`src/rtl/vga_timing_recovery.sv`:
```
// Receive-side VGA timing recovery. Measures line and frame geometry from the incoming syncs,
// locks on stable timing, and recovers pixel coordinates plus data-enable two cycles after the pins.
module vga_timing_recovery #(
    parameter int H_ACTIVE    = 640,
    parameter int H_START     = 144,
    parameter int V_ACTIVE    = 480,
    parameter int V_START     = 35,
    parameter int LOCK_FRAMES = 2,
    parameter int CW          = 11
) (
    input  logic          clk,
    input  logic          rst,
    input  logic          hsync_n,
    input  logic          vsync_n,
    input  logic [3:0]    r_in,
    input  logic [3:0]    g_in,
    input  logic [3:0]    b_in,
    output logic [9:0]    px,
    output logic [9:0]    py,
    output logic          de,
    output logic [3:0]    r,
    output logic [3:0]    g,
    output logic [3:0]    b,
    output logic          frame_start,
    output logic          locked,
    output logic [CW-1:0] h_total,
    output logic [CW-1:0] v_total
);

    localparam logic [CW-1:0] CNT_MAX = {CW{1'b1}};
    localparam logic [CW-1:0] H_LO    = CW'(H_START);
    localparam logic [CW-1:0] H_HI    = CW'(H_START + H_ACTIVE);
    localparam logic [CW-1:0] V_LO    = CW'(V_START);
    localparam logic [CW-1:0] V_HI    = CW'(V_START + V_ACTIVE);
    localparam int            MW      = (LOCK_FRAMES < 2) ? 1 : $clog2(LOCK_FRAMES + 1);
    localparam logic [MW-1:0] LOCK_N  = MW'(LOCK_FRAMES);
    localparam logic [MW-1:0] ONE     = MW'(1);

    typedef enum logic [1:0] {SEARCH, MEASURE, CHECK, LOCKED} state_t;

    state_t        state, state_next;
    logic          hs_q, vs_q, hs_prev, vs_prev;
    logic [3:0]    r_q, g_q, b_q;
    logic [CW-1:0] h_cnt, v_cnt, h_now, v_now, h_meas, v_meas;
    logic [CW-1:0] h_ref, v_ref, h_ref_next, v_ref_next;
    logic [MW-1:0] match_cnt, match_next, match_inc;
    logic          href_ok, href_next;
    logic          vs_pend, h_seen, v_seen;
    logic          line_start, vs_fall, frame_edge, sat_hit, in_active, de_next;

    // Input sample stage; edges are taken against the previous registered sample.
    always_ff @(posedge clk or posedge rst) begin
        if (rst) begin
            hs_q    <= 1'b0;
            vs_q    <= 1'b0;
            hs_prev <= 1'b0;
            vs_prev <= 1'b0;
            r_q     <= '0;
            g_q     <= '0;
            b_q     <= '0;
        end else begin
            // NOTE: non-blocking assignments so every flop samples the pre-edge value of its source.
            hs_q    <= hsync_n;
            vs_q    <= vsync_n;
            hs_prev <= hs_q;
            vs_prev <= vs_q;
            r_q     <= r_in;
            g_q     <= g_in;
            b_q     <= b_in;
        end
    end

    assign line_start = hs_prev & ~hs_q;
    assign vs_fall    = vs_prev & ~vs_q;
    assign frame_edge = line_start & (vs_fall | vs_pend);

    // h_now/v_now are the counts belonging to the sample currently in the input stage.
    assign h_meas    = (h_cnt == CNT_MAX) ? CNT_MAX : h_cnt + CW'(1);
    assign v_meas    = (v_cnt == CNT_MAX) ? CNT_MAX : v_cnt + CW'(1);
    assign h_now     = line_start ? '0 : h_meas;
    assign v_now     = frame_edge ? '0 : (line_start ? v_meas : v_cnt);
    assign sat_hit   = (h_now == CNT_MAX) || (v_now == CNT_MAX);
    assign in_active = (h_now >= H_LO) && (h_now < H_HI) && (v_now >= V_LO) && (v_now < V_HI);
    assign match_inc = match_cnt + ONE;

    always_ff @(posedge clk or posedge rst) begin
        if (rst) begin
            h_cnt   <= '0;
            v_cnt   <= '0;
            vs_pend <= 1'b0;
            h_seen  <= 1'b0;
            v_seen  <= 1'b0;
        end else begin
            h_cnt   <= h_now;
            v_cnt   <= v_now;
            vs_pend <= frame_edge ? 1'b0 : (vs_fall ? 1'b1 : vs_pend);
            // A saturated counter means the current line/frame is partial, so skip its measurement.
            h_seen  <= sat_hit ? 1'b0 : (line_start ? 1'b1 : h_seen);
            v_seen  <= sat_hit ? 1'b0 : (frame_edge ? 1'b1 : v_seen);
        end
    end

    always_comb begin
        // NOTE: every output of this block gets a default first, so no path can infer a latch.
        state_next = state;
        h_ref_next = h_ref;
        v_ref_next = v_ref;
        match_next = match_cnt;
        href_next  = href_ok;
        case (state)
            SEARCH: begin
                if (frame_edge) begin
                    state_next = MEASURE;
                    href_next  = 1'b0;
                end
            end
            MEASURE: begin
                if (line_start) begin
                    if (!href_ok) begin
                        h_ref_next = h_meas;
                        href_next  = 1'b1;
                    end else if (h_meas != h_ref) begin
                        state_next = SEARCH;
                    end
                end
                if (frame_edge && state_next == MEASURE) begin
                    v_ref_next = v_meas;
                    match_next = ONE;
                    state_next = (LOCK_FRAMES <= 1) ? LOCKED : CHECK;
                end
            end
            CHECK, LOCKED: begin
                if (line_start && h_meas != h_ref) begin
                    state_next = SEARCH;
                end else if (frame_edge) begin
                    if (v_meas != v_ref) begin
                        state_next = SEARCH;
                    end else if (state == CHECK) begin
                        match_next = match_inc;
                        if (match_inc >= LOCK_N) state_next = LOCKED;
                    end
                end
            end
            default: state_next = SEARCH;
        endcase
        if (state != SEARCH && sat_hit) state_next = SEARCH;
    end

    always_ff @(posedge clk or posedge rst) begin
        if (rst) begin
            state     <= SEARCH;
            h_ref     <= '0;
            v_ref     <= '0;
            match_cnt <= '0;
            href_ok   <= 1'b0;
        end else begin
            state     <= state_next;
            h_ref     <= h_ref_next;
            v_ref     <= v_ref_next;
            match_cnt <= match_next;
            href_ok   <= href_next;
        end
    end

    // Output stage: lock and de follow the post-update state, so a mismatch blanks its own sample.
    assign de_next = (state_next == LOCKED) && in_active;

    always_ff @(posedge clk or posedge rst) begin
        if (rst) begin
            de          <= 1'b0;
            locked      <= 1'b0;
            frame_start <= 1'b0;
            px          <= '0;
            py          <= '0;
            r           <= '0;
            g           <= '0;
            b           <= '0;
            h_total     <= '0;
            v_total     <= '0;
        end else begin
            de          <= de_next;
            locked      <= (state_next == LOCKED);
            frame_start <= frame_edge && (state_next != SEARCH);
            r           <= de_next ? r_q : 4'd0;
            g           <= de_next ? g_q : 4'd0;
            b           <= de_next ? b_q : 4'd0;
            if (de_next) begin
                px <= 10'(h_now - H_LO);
                py <= 10'(v_now - V_LO);
            end
            if (line_start && h_seen) h_total <= h_meas;
            if (frame_edge && v_seen) v_total <= v_meas;
        end
    end

endmodule

```
`config.mk`:
```
export PLATFORM = asap7
export DESIGN_NAME = vga_timing_recovery
export DESIGN_NICKNAME = d
export VERILOG_FILES = /design/src/rtl/vga_timing_recovery.sv
export SDC_FILE = /design/constraint.sdc
export NUM_CORES = 1
export LEC_CHECK = 0
export ABC_CLOCK_PERIOD_IN_PS = 630
export BUFFER_PORTS_ARGS = -buffer_cell BUFx2_ASAP7_75t_R
export CAP_MARGIN = 40
export CORE_ASPECT_RATIO = 1.1
export CORE_MARGIN = 1
export CORE_UTILIZATION = 60
export CORNER = TC
export DETAILED_ROUTE_END_ITERATION = 10
export PLACE_DENSITY = 0.93
export SYNTH_ARGS = -nofsm -noshare
export SYNTH_HDL_FRONTEND = slang
export SYNTH_SLANG_ARGS = --single-unit
```
`constraint.sdc`:
```
# times in ps, capacitances in fF
create_clock -name clk -period 630 [get_ports clk]
set_clock_uncertainty 10 [all_clocks]
set_input_delay 126 -clock clk [delete_from_list [all_inputs] [get_ports clk]]
set_output_delay 126 -clock clk [all_outputs]
set_load 2 [all_outputs]
```
# Word level (Yosys, flattened, before mapping)
# Index checks and enable logic that the tools add are counted.
dict set report word_totals {
  reg_bits 125
  latchBits 0
  mem_bits_rw 0
  mem_bits_ro 0
  in_bits 16
  elab_cells 121
  memories 0
}
dict set report op_classes {
  add_sub_neg 5
  n_mul 0
  n_div 0
  magnitude_cmp 5
  eq_ne 18
  shift 0
  n_mux 35
  bitwise 7
  n_reduce_logical 24
}
# op count
set ops {}
lappend ops {{11-bit 2-to-1 mux} 5}
lappend ops {{11-bit equality test (second input constant)} 4}
lappend ops {{2-bit 2-to-1 mux} 17}
lappend ops {{11-bit by 1-bit adder with 11-bit output (second input constant)} 2}
lappend ops {{11-bit by 10-bit < comparator with 1-bit output (second input constant)} 2}
lappend ops {{11-bit != test} 2}
lappend ops {{2-bit != test (second input constant)} 7}
lappend ops {{2-bit nonzero test} 7}
lappend ops {{4-bit 2-to-1 mux} 3}
lappend ops {{11-bit by 6-bit greater-or-equal comparator with 1-bit output (second input constant)} 1}
lappend ops {{11-bit by 8-bit greater-or-equal comparator with 1-bit output (second input constant)} 1}
lappend ops {{1-bit logical AND} 10}
lappend ops {{10-bit by 6-bit subtractor with 10-bit output (second input constant)} 1}
lappend ops {{10-bit by 8-bit subtractor with 10-bit output (second input constant)} 1}
lappend ops {{1-bit 2-to-1 mux} 7}
lappend ops {{2-bit equality test (second input constant)} 3}
lappend ops {{2-bit one-hot mux with 3 select lines} 1}
lappend ops {{3-bit AND reduction} 2}
lappend ops {{6-bit AND reduction} 1}
lappend ops {{2-bit by 1-bit equality test with 1-bit output (second input constant)} 2}
lappend ops {{2-bit one-hot mux with 2 select lines} 1}
lappend ops {{1-bit AND} 3}
lappend ops {{1-bit NOT} 3}
lappend ops {{2-bit by 1-bit adder with 2-bit output (second input constant)} 1}
lappend ops {{7 further kinds} 7}

# Logic depth before layout (Yosys ltp)
# Gate-level depths: netlist (run 1).
dict set report depth {
  word_depth 15
  ltp_mapped 16
  ltp_nobuf 11
}

# Worst setup path before layout (run 1)
# No wires, ideal clock.
dict set report synth_path {
  path_type {register to register}
  start {register h_cnt[8]}
  end {register py[0]}
  setup_ps 18.8
  t_arrival_ps 478.3
  required_ps 601.2
  path_slack_ps 122.8
  path_stages_with_launch 16
  n_path_buf 5
  path_cell_list {DFFASRHQNx1 -> BUFx4f -> OR5x1 -> BUFx3 -> OR3x1 -> BUFx3 -> AO21x1 -> AO221x1 -> OR4x1 -> OA22x2 -> OR4x1 -> OR2x2 -> BUFx6f -> INVx5 -> BUFx12f -> OA21x2}
}
dict set report synth_via {
  elab_chain_len 14
  elab_cells_between_ends 26
  cone_classes {add/sub: 1; order compare: 2; eq/ne: 5; mux: 10; reduce/logical: 8}
}
# element line_no
set synth_rtl {}
lappend synth_rtl {{from (decl)} 44} ;# logic [CW-1:0] h_cnt, v_cnt, h_now, v_now, h_meas, v_meas;
lappend synth_rtl {{from (signal assigned)} 94} ;# h_cnt <= h_now;
lappend synth_rtl {{11-bit by 1-bit adder with 11-bit output / 11-bit equality test (equally long branches)} 78} ;# assign h_meas = (h_cnt == CNT_MAX) ? CNT_MAX : h_cnt + CW'(1);
lappend synth_rtl {{11-bit 2-to-1 mux (*)} 78}
lappend synth_rtl {{11-bit != test} {122, 133}}
lappend synth_rtl {{2-bit 2-to-1 mux} 122} ;# end else if (h_meas != h_ref) begin
lappend synth_rtl {{2-bit 2-to-1 mux} 119} ;# if (!href_ok) begin
lappend synth_rtl {{2-bit 2-to-1 mux} 118} ;# if (line_start) begin
lappend synth_rtl {{2-bit 2-to-1 mux} 110} ;# case (state)
lappend synth_rtl {{2-bit by 1-bit equality test with 1-bit output} 126} ;# if (frame_edge && state_next == MEASURE) begin
lappend synth_rtl {{1-bit logical AND} 126}
lappend synth_rtl {{2-bit 2-to-1 mux} 126}
lappend synth_rtl {{2-bit one-hot mux with 3 select lines} 110}
lappend synth_rtl {{2-bit 2-to-1 mux} 146} ;# if (state != SEARCH && sat_hit) state_next = SEARCH;
lappend synth_rtl {{2-bit equality test} 166} ;# assign de_next = (state_next == LOCKED) && in_active;
lappend synth_rtl {{1-bit logical AND (*)} 166}
lappend synth_rtl {{via de_next} 49} ;# logic line_start, vs_fall, frame_edge, sat_hit, in_active, de_next;
lappend synth_rtl {{to (signal assigned)} 189} ;# py <= 10'(v_now - V_LO);
lappend synth_rtl {{to (decl)} 19} ;# output logic [9:0] py,
# Mark *: on every way through the listed nets, which the timed path passes. The rest lies on a longest branch. The select of a mux whose other input is x is not followed.
# A chain may end at the register's enable or synchronous reset.

# Worst setup path after layout (run 1)
dict set report layout_path {
  start {register v_cnt[2]}
  end {register py[9]}
}
dict set report layout_via {
  elab_chain_len 10
  elab_cells_between_ends 21
  cone_classes {add/sub: 2; order compare: 2; eq/ne: 4; mux: 8; reduce/logical: 5}
}
# element line_no
set layout_rtl {}
lappend layout_rtl {{from (decl)} 44}
lappend layout_rtl {{from (signal assigned)} 95} ;# v_cnt <= v_now;
lappend layout_rtl {{11-bit by 1-bit adder with 11-bit output / 11-bit equality test (equally long branches)} 79} ;# assign v_meas = (v_cnt == CNT_MAX) ? CNT_MAX : v_cnt + CW'(1);
lappend layout_rtl {{11-bit 2-to-1 mux (*)} 79}
lappend layout_rtl {{11-bit 2-to-1 mux (*) (2 in series)} 81} ;# assign v_now = frame_edge ? '0 : (line_start ? v_meas : v_cnt);
lappend layout_rtl {{via v_now[4]} 44}
lappend layout_rtl {{branches (longest 6 deep; another with 11-bit by 6-bit greater-or-equal comparator with 1-bit output)} -}
# Mark *: on every way through the listed nets, which the timed path passes.

==> summary.md, run 1 <==
| Metric | Value |
|---|---|
| Status | finished, final reports clean |
| Dpl cells | 936 |
| Chip height | 15.6 um |
| Synth cell types | 40 |
| Vias in the first global route | 6073 |
| RR Startpoint | v_cnt[2]$_DFF_PP0_ |
| Die area | 223 um2 |
| Primary FF master, synth | DFFASRHQNx1 |
| CTS max path bufs | 2 |
| Final hold violation count | 0 |
| Row count | 49 |
| Pins Over Slew Limit | 0 |
| Ratio of cells with drive above 1 in the final layout | 32.5% |
| Later-pin clock latency in the skew report | 85 ps |
| Worst-path clk slew | 16 ps |
| Int Power | 0.468 mW |
| Post-cts sizing count | 0 |
| Fin area | 117 um2 |
| Largest net degree at the start of global routing | 47 |
| CP Launch Point | v_cnt[2]$_DFF_PP0_ |
| Area grow syn2layout | 16.3% |
| Synth Warn # | 1 |
| Tot GR Track Use | 10.2% |
| # diodes | 0 |
| Clock sinks | 125 |
| Setup Buffers After CTS | 0 |
| Placed Area | 112 um2 |
| Worst-path fanout max | 15 |
| Via count | 6595 |
| Total core area | 162 um2 |
| Die width | 14.3 um |
| Post-synth ARST share | 100% |
| Setup crit start kind | register |
| Mapped Cells | 674 |
| Root buffer cell | BUFx4 |
| Period Utilization, post-route | 89.8% |
| Fin nets | 873 |
| H-Tree Level Count | 4 |
| Leak pwr | 84.6 nW |
| Sequential share of power | 36.0% |
| RSZ-0062 raised after global routing | false |
| Switching part of the total power | 34.4% |
| CP required | 683 ps |
| Drc violations | 0 |
| Arr. time, crit path | 619 ps |
| Worst setup margin | 64.2 ps |
| Final setup fails | 0 |
| Dpl ws | 69.1 ps |
| Vias per cell | 6.81 |
| Setup_tns | 0 ps |
| Synth cell count leaders | DFFASRHQNx1, INVx1, OA21x2, NAND2x1, OR3x1 |
| Synth Area per Inst | 0.149 um2 |
| Count leader, synth | DFFASRHQNx1 |
| Gp weighted congestion | 0.554 |
| Post-layout minimum cycle time | 566 ps |
| Seq/Total Area, Yosys | 47.2% |
| Top cell type's share of synthesized area | 47.2% |
| First-pass GRT wire length | 2.95 mm |
| Hold Path Origin | hsync_n |
| Switching pwr | 0.245 mW |
| Max VDD drop | 2.27 mV |
| ANT nets after route | 0 |
| Yosys reg bits | 125 |
| Num CTS Buffers | 17 |
| CTS tree | done |
| HPWL Detailed | 1.34 mm |
| Leading area contributor after synthesis | DFFASRHQNx1 |
| Syn Std Cell Area | 100 um2 |
| Tightest Pin Transition | 192 ps |
| Synth area leaders | DFFASRHQNx1, OA21x2, INVx1 |
| Share of power burned in the clock network | 33.5% |
| Max capacitance violation total | 0 |
| Crit end category | register |
| Highest Clock Rate | 1770 MHz |
| Grt ovf | 0 |
| Relative slew slack | 40.1% |
| Post-CTS Hold Fix Bufs | 0 |
| Wire per inst | 1.88 um |
| Hold Path Class | input port to register |
| Initial cell density of the core | 61.9% |
| Number of buffers added on ports | 72 |
| P per Cell Area | 6110 nW/um2 |
| DR pass1 iterations | 3 |
| Finished Layout Cells | 968 |
| DR iter-0 viols | 151 |
| Final wirelength | 1.82 mm |
| I/O pins | 73 |
| Logic pwr share | 30.5% |
| Critical path type | register to register |
-- path summary, 6_finish.rpt --
| kind | to | slack [ps] | cells past startpoint |
|---|---|---|---|
| max in group asynchronous | h_ref[5]$_DFFE_PP0P_ | 407 | 4 |
| worst min-delay path | hs_q$_DFF_PP0_ | 33 | 1 |
| min in group asynchronous | b_q[3]$_DFF_PP0_ | 50 | 2 |
| worst max register to register | py[9]$_DFFE_PP0P_ | 64 | 11 |
| worst max-delay path | py[9]$_DFFE_PP0P_ | 64 | 11 |
| worst min register to register | b[1]$_DFF_PP0_ | 39 | 1 |
-- layout make-up --
| cell class | count | area, um2 |
|---|---|---|
| clock inverter | 14 | 1.57 |
| multi-input combinational | 410 | 45.0 |
| tap | 98 | 2.86 |
| clock buffer | 18 | 3.57 |
| sequential | 125 | 47.4 |
| timing repair buffer | 83 | 6.62 |
| fill | 802 | 45.5 |
| tie | 125 | 5.47 |
| inverter | 95 | 4.24 |
-- critical path, stage by stage, from the launching register on --
cell and delay, ps:
DFFASRHQNx1 84, OR4x1 102, NOR3x2 49, AOI21x1 25, OA22x2 37, INVx1 20
AND5x1 43, AO21x2 32, OR4x1 27, OR2x2 33, BUFx3 39, AND2x2 31
-- stage by stage --
step	power [mW]	hold slack (ps)	util (%)
2_1_floorplan	0.445	42.5	-
3_3_place_gp	0.472	43.3	68.5
5_1_grt	0.736	26.6	72.0
4_1_cts	0.716	30.3	72.0
6_report	0.713	33.0	72.0
3_5_place_dp	0.476	43.5	68.8
-- cells by family after synthesis --
group | count (synthesis) | synth area share, %
other | 1 | 0.0436
and+or+nand+nor | 212 | 20.3
DFF | 125 | 47.2
xor gates and xnor gates | 30 | 4.79
buffers and inverters | 138 | 7.90
AOI/OAI and AO/OA | 168 | 19.7
-- per-layer routing --
metal	wire (um)	up-vias	track usage (%)
M7	0	-	0
M6	0	0	0
M5	63	0	3.42
M4	165	70	2.51
M3	985	422	22.1
M2	602	3622	21.6
M1	-	2481	-
-- power groups by stage --
stage / combinational [mW] / sequential (mW) / clock [mW]
3_5_place_dp: 0.216 / 0.260 / 0
4_1_cts: 0.217 / 0.256 / 0.242
3_3_place_gp: 0.212 / 0.260 / 0
6_report: 0.217 / 0.257 / 0.239
5_1_grt: 0.228 / 0.259 / 0.250
2_1_floorplan: 0.190 / 0.255 / 0
-- registers in the layout, summed over array words and instances, names as in the netlist, 2 cells and up --
register and count:
b 4, b_q 4, g 4, g_q 4, h_cnt 11, h_ref 11, h_total 11, match_cnt 2
px 10, py 10, r 4, r_q 4, state 2, v_cnt 11, v_ref 11, v_total 11
-- cell usage in the layout (no fill, tap or decap), types with 2 or more instances in the layout --
cell and instances:
INVx4 3, XOR2x2 13, INVx1 93, INVx3 4, OAI21x1 19, INVx5 6, AO221x1 2, BUFx10 17
BUFx2 72, OR3x1 36, NAND2x1 41, AO21x1 28, AOI211x1 4, NOR2x1 33, OA21x2 69, NOR3x1 13
DFFASRHQNx1 125, OR4x1 20, AND2x2 29, INVx6 2, AND4x1 4, AOI21x1 15, OA22x2 2, OAI22x1 2
AO32x1 2, XNOR2x2 17, OA31x2 13, AOI22x1 3, OA211x2 3, AO22x1 3, AND3x1 7, OR2x2 17
BUFx3 9, TIEHIx1 125, OR5x1 7, AND5x1 3
No activity file was read; power rests on OpenSTA's default activity.
==> run 2: changes to the inputs <==
Settings changed: ABC_AREA set to 1.
==> summary.md, run 2 <==
| Metric | Value |
|---|---|
| Setup_tns | 0 ps (unchanged) |
| CP Launch Point | h_cnt[0]$_DFF_PP0_ (was v_cnt[2]$_DFF_PP0_) |
| Die width | 14.6 um (was 14.3 um) |
| Leading area contributor after synthesis | DFFASRHQNx1 (unchanged) |
| Logic pwr share | 29.7% (was 30.5%) |
| Synth cell count leaders | INVx1, DFFASRHQNx1, NOR2x1, AO21x1, AOI21x1 (was DFFASRHQNx1, INVx1, OA21x2, NAND2x1, OR3x1) |
| Worst-case reg-to-reg path depth | 15 (was 11) |
| DR iter-0 viols | 88 (was 151) |
| Area grow syn2layout | 18.4% (was 16.3%) |
| DR pass1 iterations | 3 (unchanged) |
| Post-cts sizing count | 0 (unchanged) |
| Count leader, synth | INVx1 (was DFFASRHQNx1) |
| RR Startpoint | h_cnt[0]$_DFF_PP0_ (was v_cnt[2]$_DFF_PP0_) |
| Relative slew slack | 35.8% (was 40.1%) |
| CTS tree | done (unchanged) |
| Crit end category | register (unchanged) |
| Most frequent cells in the layout | INVx1, DFFASRHQNx1, TIEHIx1, NOR2x1, BUFx2 (was DFFASRHQNx1, TIEHIx1, INVx1, BUFx2, OA21x2) |
| Hold Path Class | input port to register (unchanged) |
| Via count | 6557 (was 6595) |
| Later-pin clock latency in the skew report | 86 ps (was 85 ps) |
| Clock sinks | 125 (unchanged) |
| Grt M2 use | 21.5% (was 21.6%) |
| Post-synthesis compound-gate area fraction | 14.5% (was 19.7%) |
| Main combinational cell family by area after synthesis | simple AND/OR/NAND/NOR gates (unchanged) |
| Synth Area per Inst | 0.141 um2 (was 0.149 um2) |
| Vias per cell | 6.21 (was 6.81) |
| Final hold violation count | 0 (unchanged) |
| Max capacitance violation total | 0 (unchanged) |
| M4 GRT Util | 3.00% (was 2.51%) |
| Setup Buffers After CTS | 0 (unchanged) |
| Period Utilization, post-route | 91.1% (was 89.8%) |
| XOR/XNOR share of the synthesized area | 6.13% (was 4.79%) |
| Fill cell count | 777 (was 802) |
| Setup crit end | g[2]$_DFF_PP0_ (was py[9]$_DFFE_PP0P_) |
| Switching part of the total power | 39.6% (was 34.4%) |
| Share of power burned in the clock network | 39.1% (was 33.5%) |
| Synth Warn # | 1 (unchanged) |
| Gp weighted congestion | 0.558 (was 0.554) |
| Synth cell types | 34 (was 40) |
| Ratio of cells with drive above 1 in the final layout | 21.5% (was 32.5%) |
| CP required | 697 ps (was 683 ps) |
| Largest net degree at the start of global routing | 56 (was 47) |
| Primary FF master, synth | DFFASRHQNx1 (unchanged) |
| Die area | 232 um2 (was 223 um2) |
| HPWL Detailed | 1.34 mm (about the same) |
| Top cell type's share of synthesized area | 45.2% (was 47.2%) |
| Synth area leaders | DFFASRHQNx1, NOR2x1, INVx1 (was DFFASRHQNx1, OA21x2, INVx1) |
| Sequential share of power | 31.2% (was 36.0%) |
| Final wirelength | 1.82 mm (about the same) |
| Post-synth ARST share | 100% (unchanged) |
| Root buffer cell | BUFx4 (unchanged) |
| RSZ-0062 raised after global routing | false (unchanged) |
| Total core area | 173 um2 (was 162 um2) |
| CTS max path bufs | 2 (unchanged) |
| P per Cell Area | 5310 nW/um2 (was 6110 nW/um2) |
| Simple-gate area share of the yosys netlist | 25.2% (was 20.3%) |
| I/O pins | 73 (unchanged) |
| First-pass GRT wire length | 3.00 mm (was 2.95 mm) |
| Initial cell density of the core | 60.8% (was 61.9%) |
| Yosys reg bits | 125 (unchanged) |
| Commonest non-fill, non-tap cell in the layout | INVx1 |
| Final core area utilization | 71.9% (was 72.0%) |
| Setup crit start kind | register (unchanged) |
| Row count | 51 (was 49) |
| Num CTS Buffers | 17 (unchanged) |
| GRT Max-Usage Layer | M3 (unchanged) |
| Tot GR Track Use | 10.1% (was 10.2%) |
| Pins Over Slew Limit | 0 (unchanged) |
| Switching pwr | 0.261 mW (was 0.245 mW) |
| Int Power | 0.398 mW (was 0.468 mW) |
| Post-layout minimum cycle time | 574 ps (was 566 ps) |
| ANT nets after route | 0 (unchanged) |
| Fin nets | 957 (was 873) |
| Mapped Cells | 741 (was 674) |
| Grt ovf | 0 (unchanged) |
| Worst-path clk slew | 17 ps (was 16 ps) |
| Status | finished, final reports clean (unchanged) |
| Drc violations | 0 (unchanged) |
| Reg2Reg Setup Slack | 56 ps (was 64 ps) |
| Highest Clock Rate | 1740 MHz (was 1770 MHz) |
| # diodes | 0 (unchanged) |
| Post-CTS Hold Fix Bufs | 0 (unchanged) |
| Number of buffers added on ports | 72 (unchanged) |
| Critical path type | register to register (unchanged) |
| Worst-path fanout max | 14 (was 15) |
| Tightest Pin Transition | 205 ps (was 192 ps) |
| Syn Std Cell Area | 105 um2 (was 100 um2) |
| M3 Usage GRT | 22.1% (about the same) |
| Vias in the first global route | 6425 (was 6073) |
| H-Tree Level Count | 4 (unchanged) |
| Leak pwr | 90.1 nW (was 84.6 nW) |
| Crit Reg-Reg Endpoint | g[2]$_DFF_PP0_ (was py[9]$_DFFE_PP0P_) |
| Seq/Total Area, Yosys | 45.2% (was 47.2%) |
| Final setup fails | 0 (unchanged) |
| Max VDD drop | 1.94 mV (was 2.27 mV) |
| Wire per inst | 1.72 um (was 1.88 um) |
| Arr. time, crit path | 641 ps (was 619 ps) |
| Adder-cell area share of the yosys netlist | 0% (unchanged) |
| Chip height | 15.9 um (was 15.6 um) |
==> run 2: changes by cell type after synthesis, sizes merged, moves of 11 or more <==
cell | previous run | this run
AO21 | 29 | 53
AOI21 | 15 | 48
BUF | 43 | 21
INV | 95 | 158
NAND2 | 41 | 52
NAND3 | 1 | 17
NOR2 | 33 | 114
NOR3 | 14 | 28
OA21 | 69 | 6
OA31 | 13 | 0
OR2 | 17 | 2
OR3 | 36 | 0
OR4 | 20 | 1
XOR2 | 13 | 30
==> run 2: cell families after synthesis <==
logic type             count (synthesis)
AND/OR/NAND/NOR                      253
XOR/XNOR                              40
buffers and inverters                179
flip-flops                           125
AO/OA/AOI/OAI                        143
other                                  1
==> run 2: area by class of cell <==
class	count	area, um2	area share, %
tie cells	125	5.47	4.41
inverters	158	7.03	5.66
repair buffers	78	6.24	5.03
well taps	102	2.97	2.40
clock inverters	15	3.48	2.81
multi-input cells	436	48.1	38.8
flip-flops and latches	125	47.4	38.2
clock buffers	17	3.37	2.71
==> run 2: worst min path at each step <==
stage | start | cells past startpoint | slack [ps] | endpoint
2_1_floorplan | vs_q$_DFF_PP0_ | 1 | 41 | vs_prev$_DFF_PP0_
3_3_place_gp | vs_q$_DFF_PP0_ | 1 | 42 | vs_prev$_DFF_PP0_
3_5_place_dp | vs_q$_DFF_PP0_ | 1 | 42 | vs_prev$_DFF_PP0_
4_1_cts | vsync_n | 1 | 27 | vs_q$_DFF_PP0_
5_1_grt | b_in[1] | 1 | 25 | b_q[1]$_DFF_PP0_
6_report | hsync_n | 1 | 30 | hs_q$_DFF_PP0_
==> run 2: metrics by stage <==
stage	worst slack (ps)	cells	instance area (um2)	power [mW]	hold WS, ps
finish	56.2	1056	124	0.658	30.4
global route	35.2	1056	124	0.680	25.1
CTS	60.6	1056	124	0.660	27.4
detailed placement	67.2	1024	117	0.403	42.3
global placement	78.2	1023	117	0.400	42.2
floorplan	131	865	110	0.381	40.7
==> run 2: power by group through the flow <==
stage | registers [mW] | clock network [mW] | logic [mW]
2_1_floorplan | 0.207 | 0 | 0.175
3_3_place_gp | 0.209 | 0 | 0.191
3_5_place_dp | 0.209 | 0 | 0.193
4_1_cts | 0.206 | 0.260 | 0.195
5_1_grt | 0.207 | 0.268 | 0.205
6_report | 0.205 | 0.258 | 0.195
==> run 2: layer usage <==
layer / part of all wire, % / wire, um
M7: 0 / 0
M2: 34 / 612
M6: 0 / 0
M3: 54 / 975
M4: 9.4 / 171
M5: 3.0 / 55
==> run 2: worst max-delay path: stages, from the launching register on <==
cell and delay (ps):
DFFASRHQNx1 82, NOR2x2 32, NAND2x2 36, NOR2x2 42, NAND2x2 40, NAND2x2 24, AND2x4 30, NOR2x2 14
AO21x1 28, AND2x2 28, INVx2 11, OAI21x1 14, AOI21x1 15, NAND2x2 48, NOR2x1 65, AND2x2 39
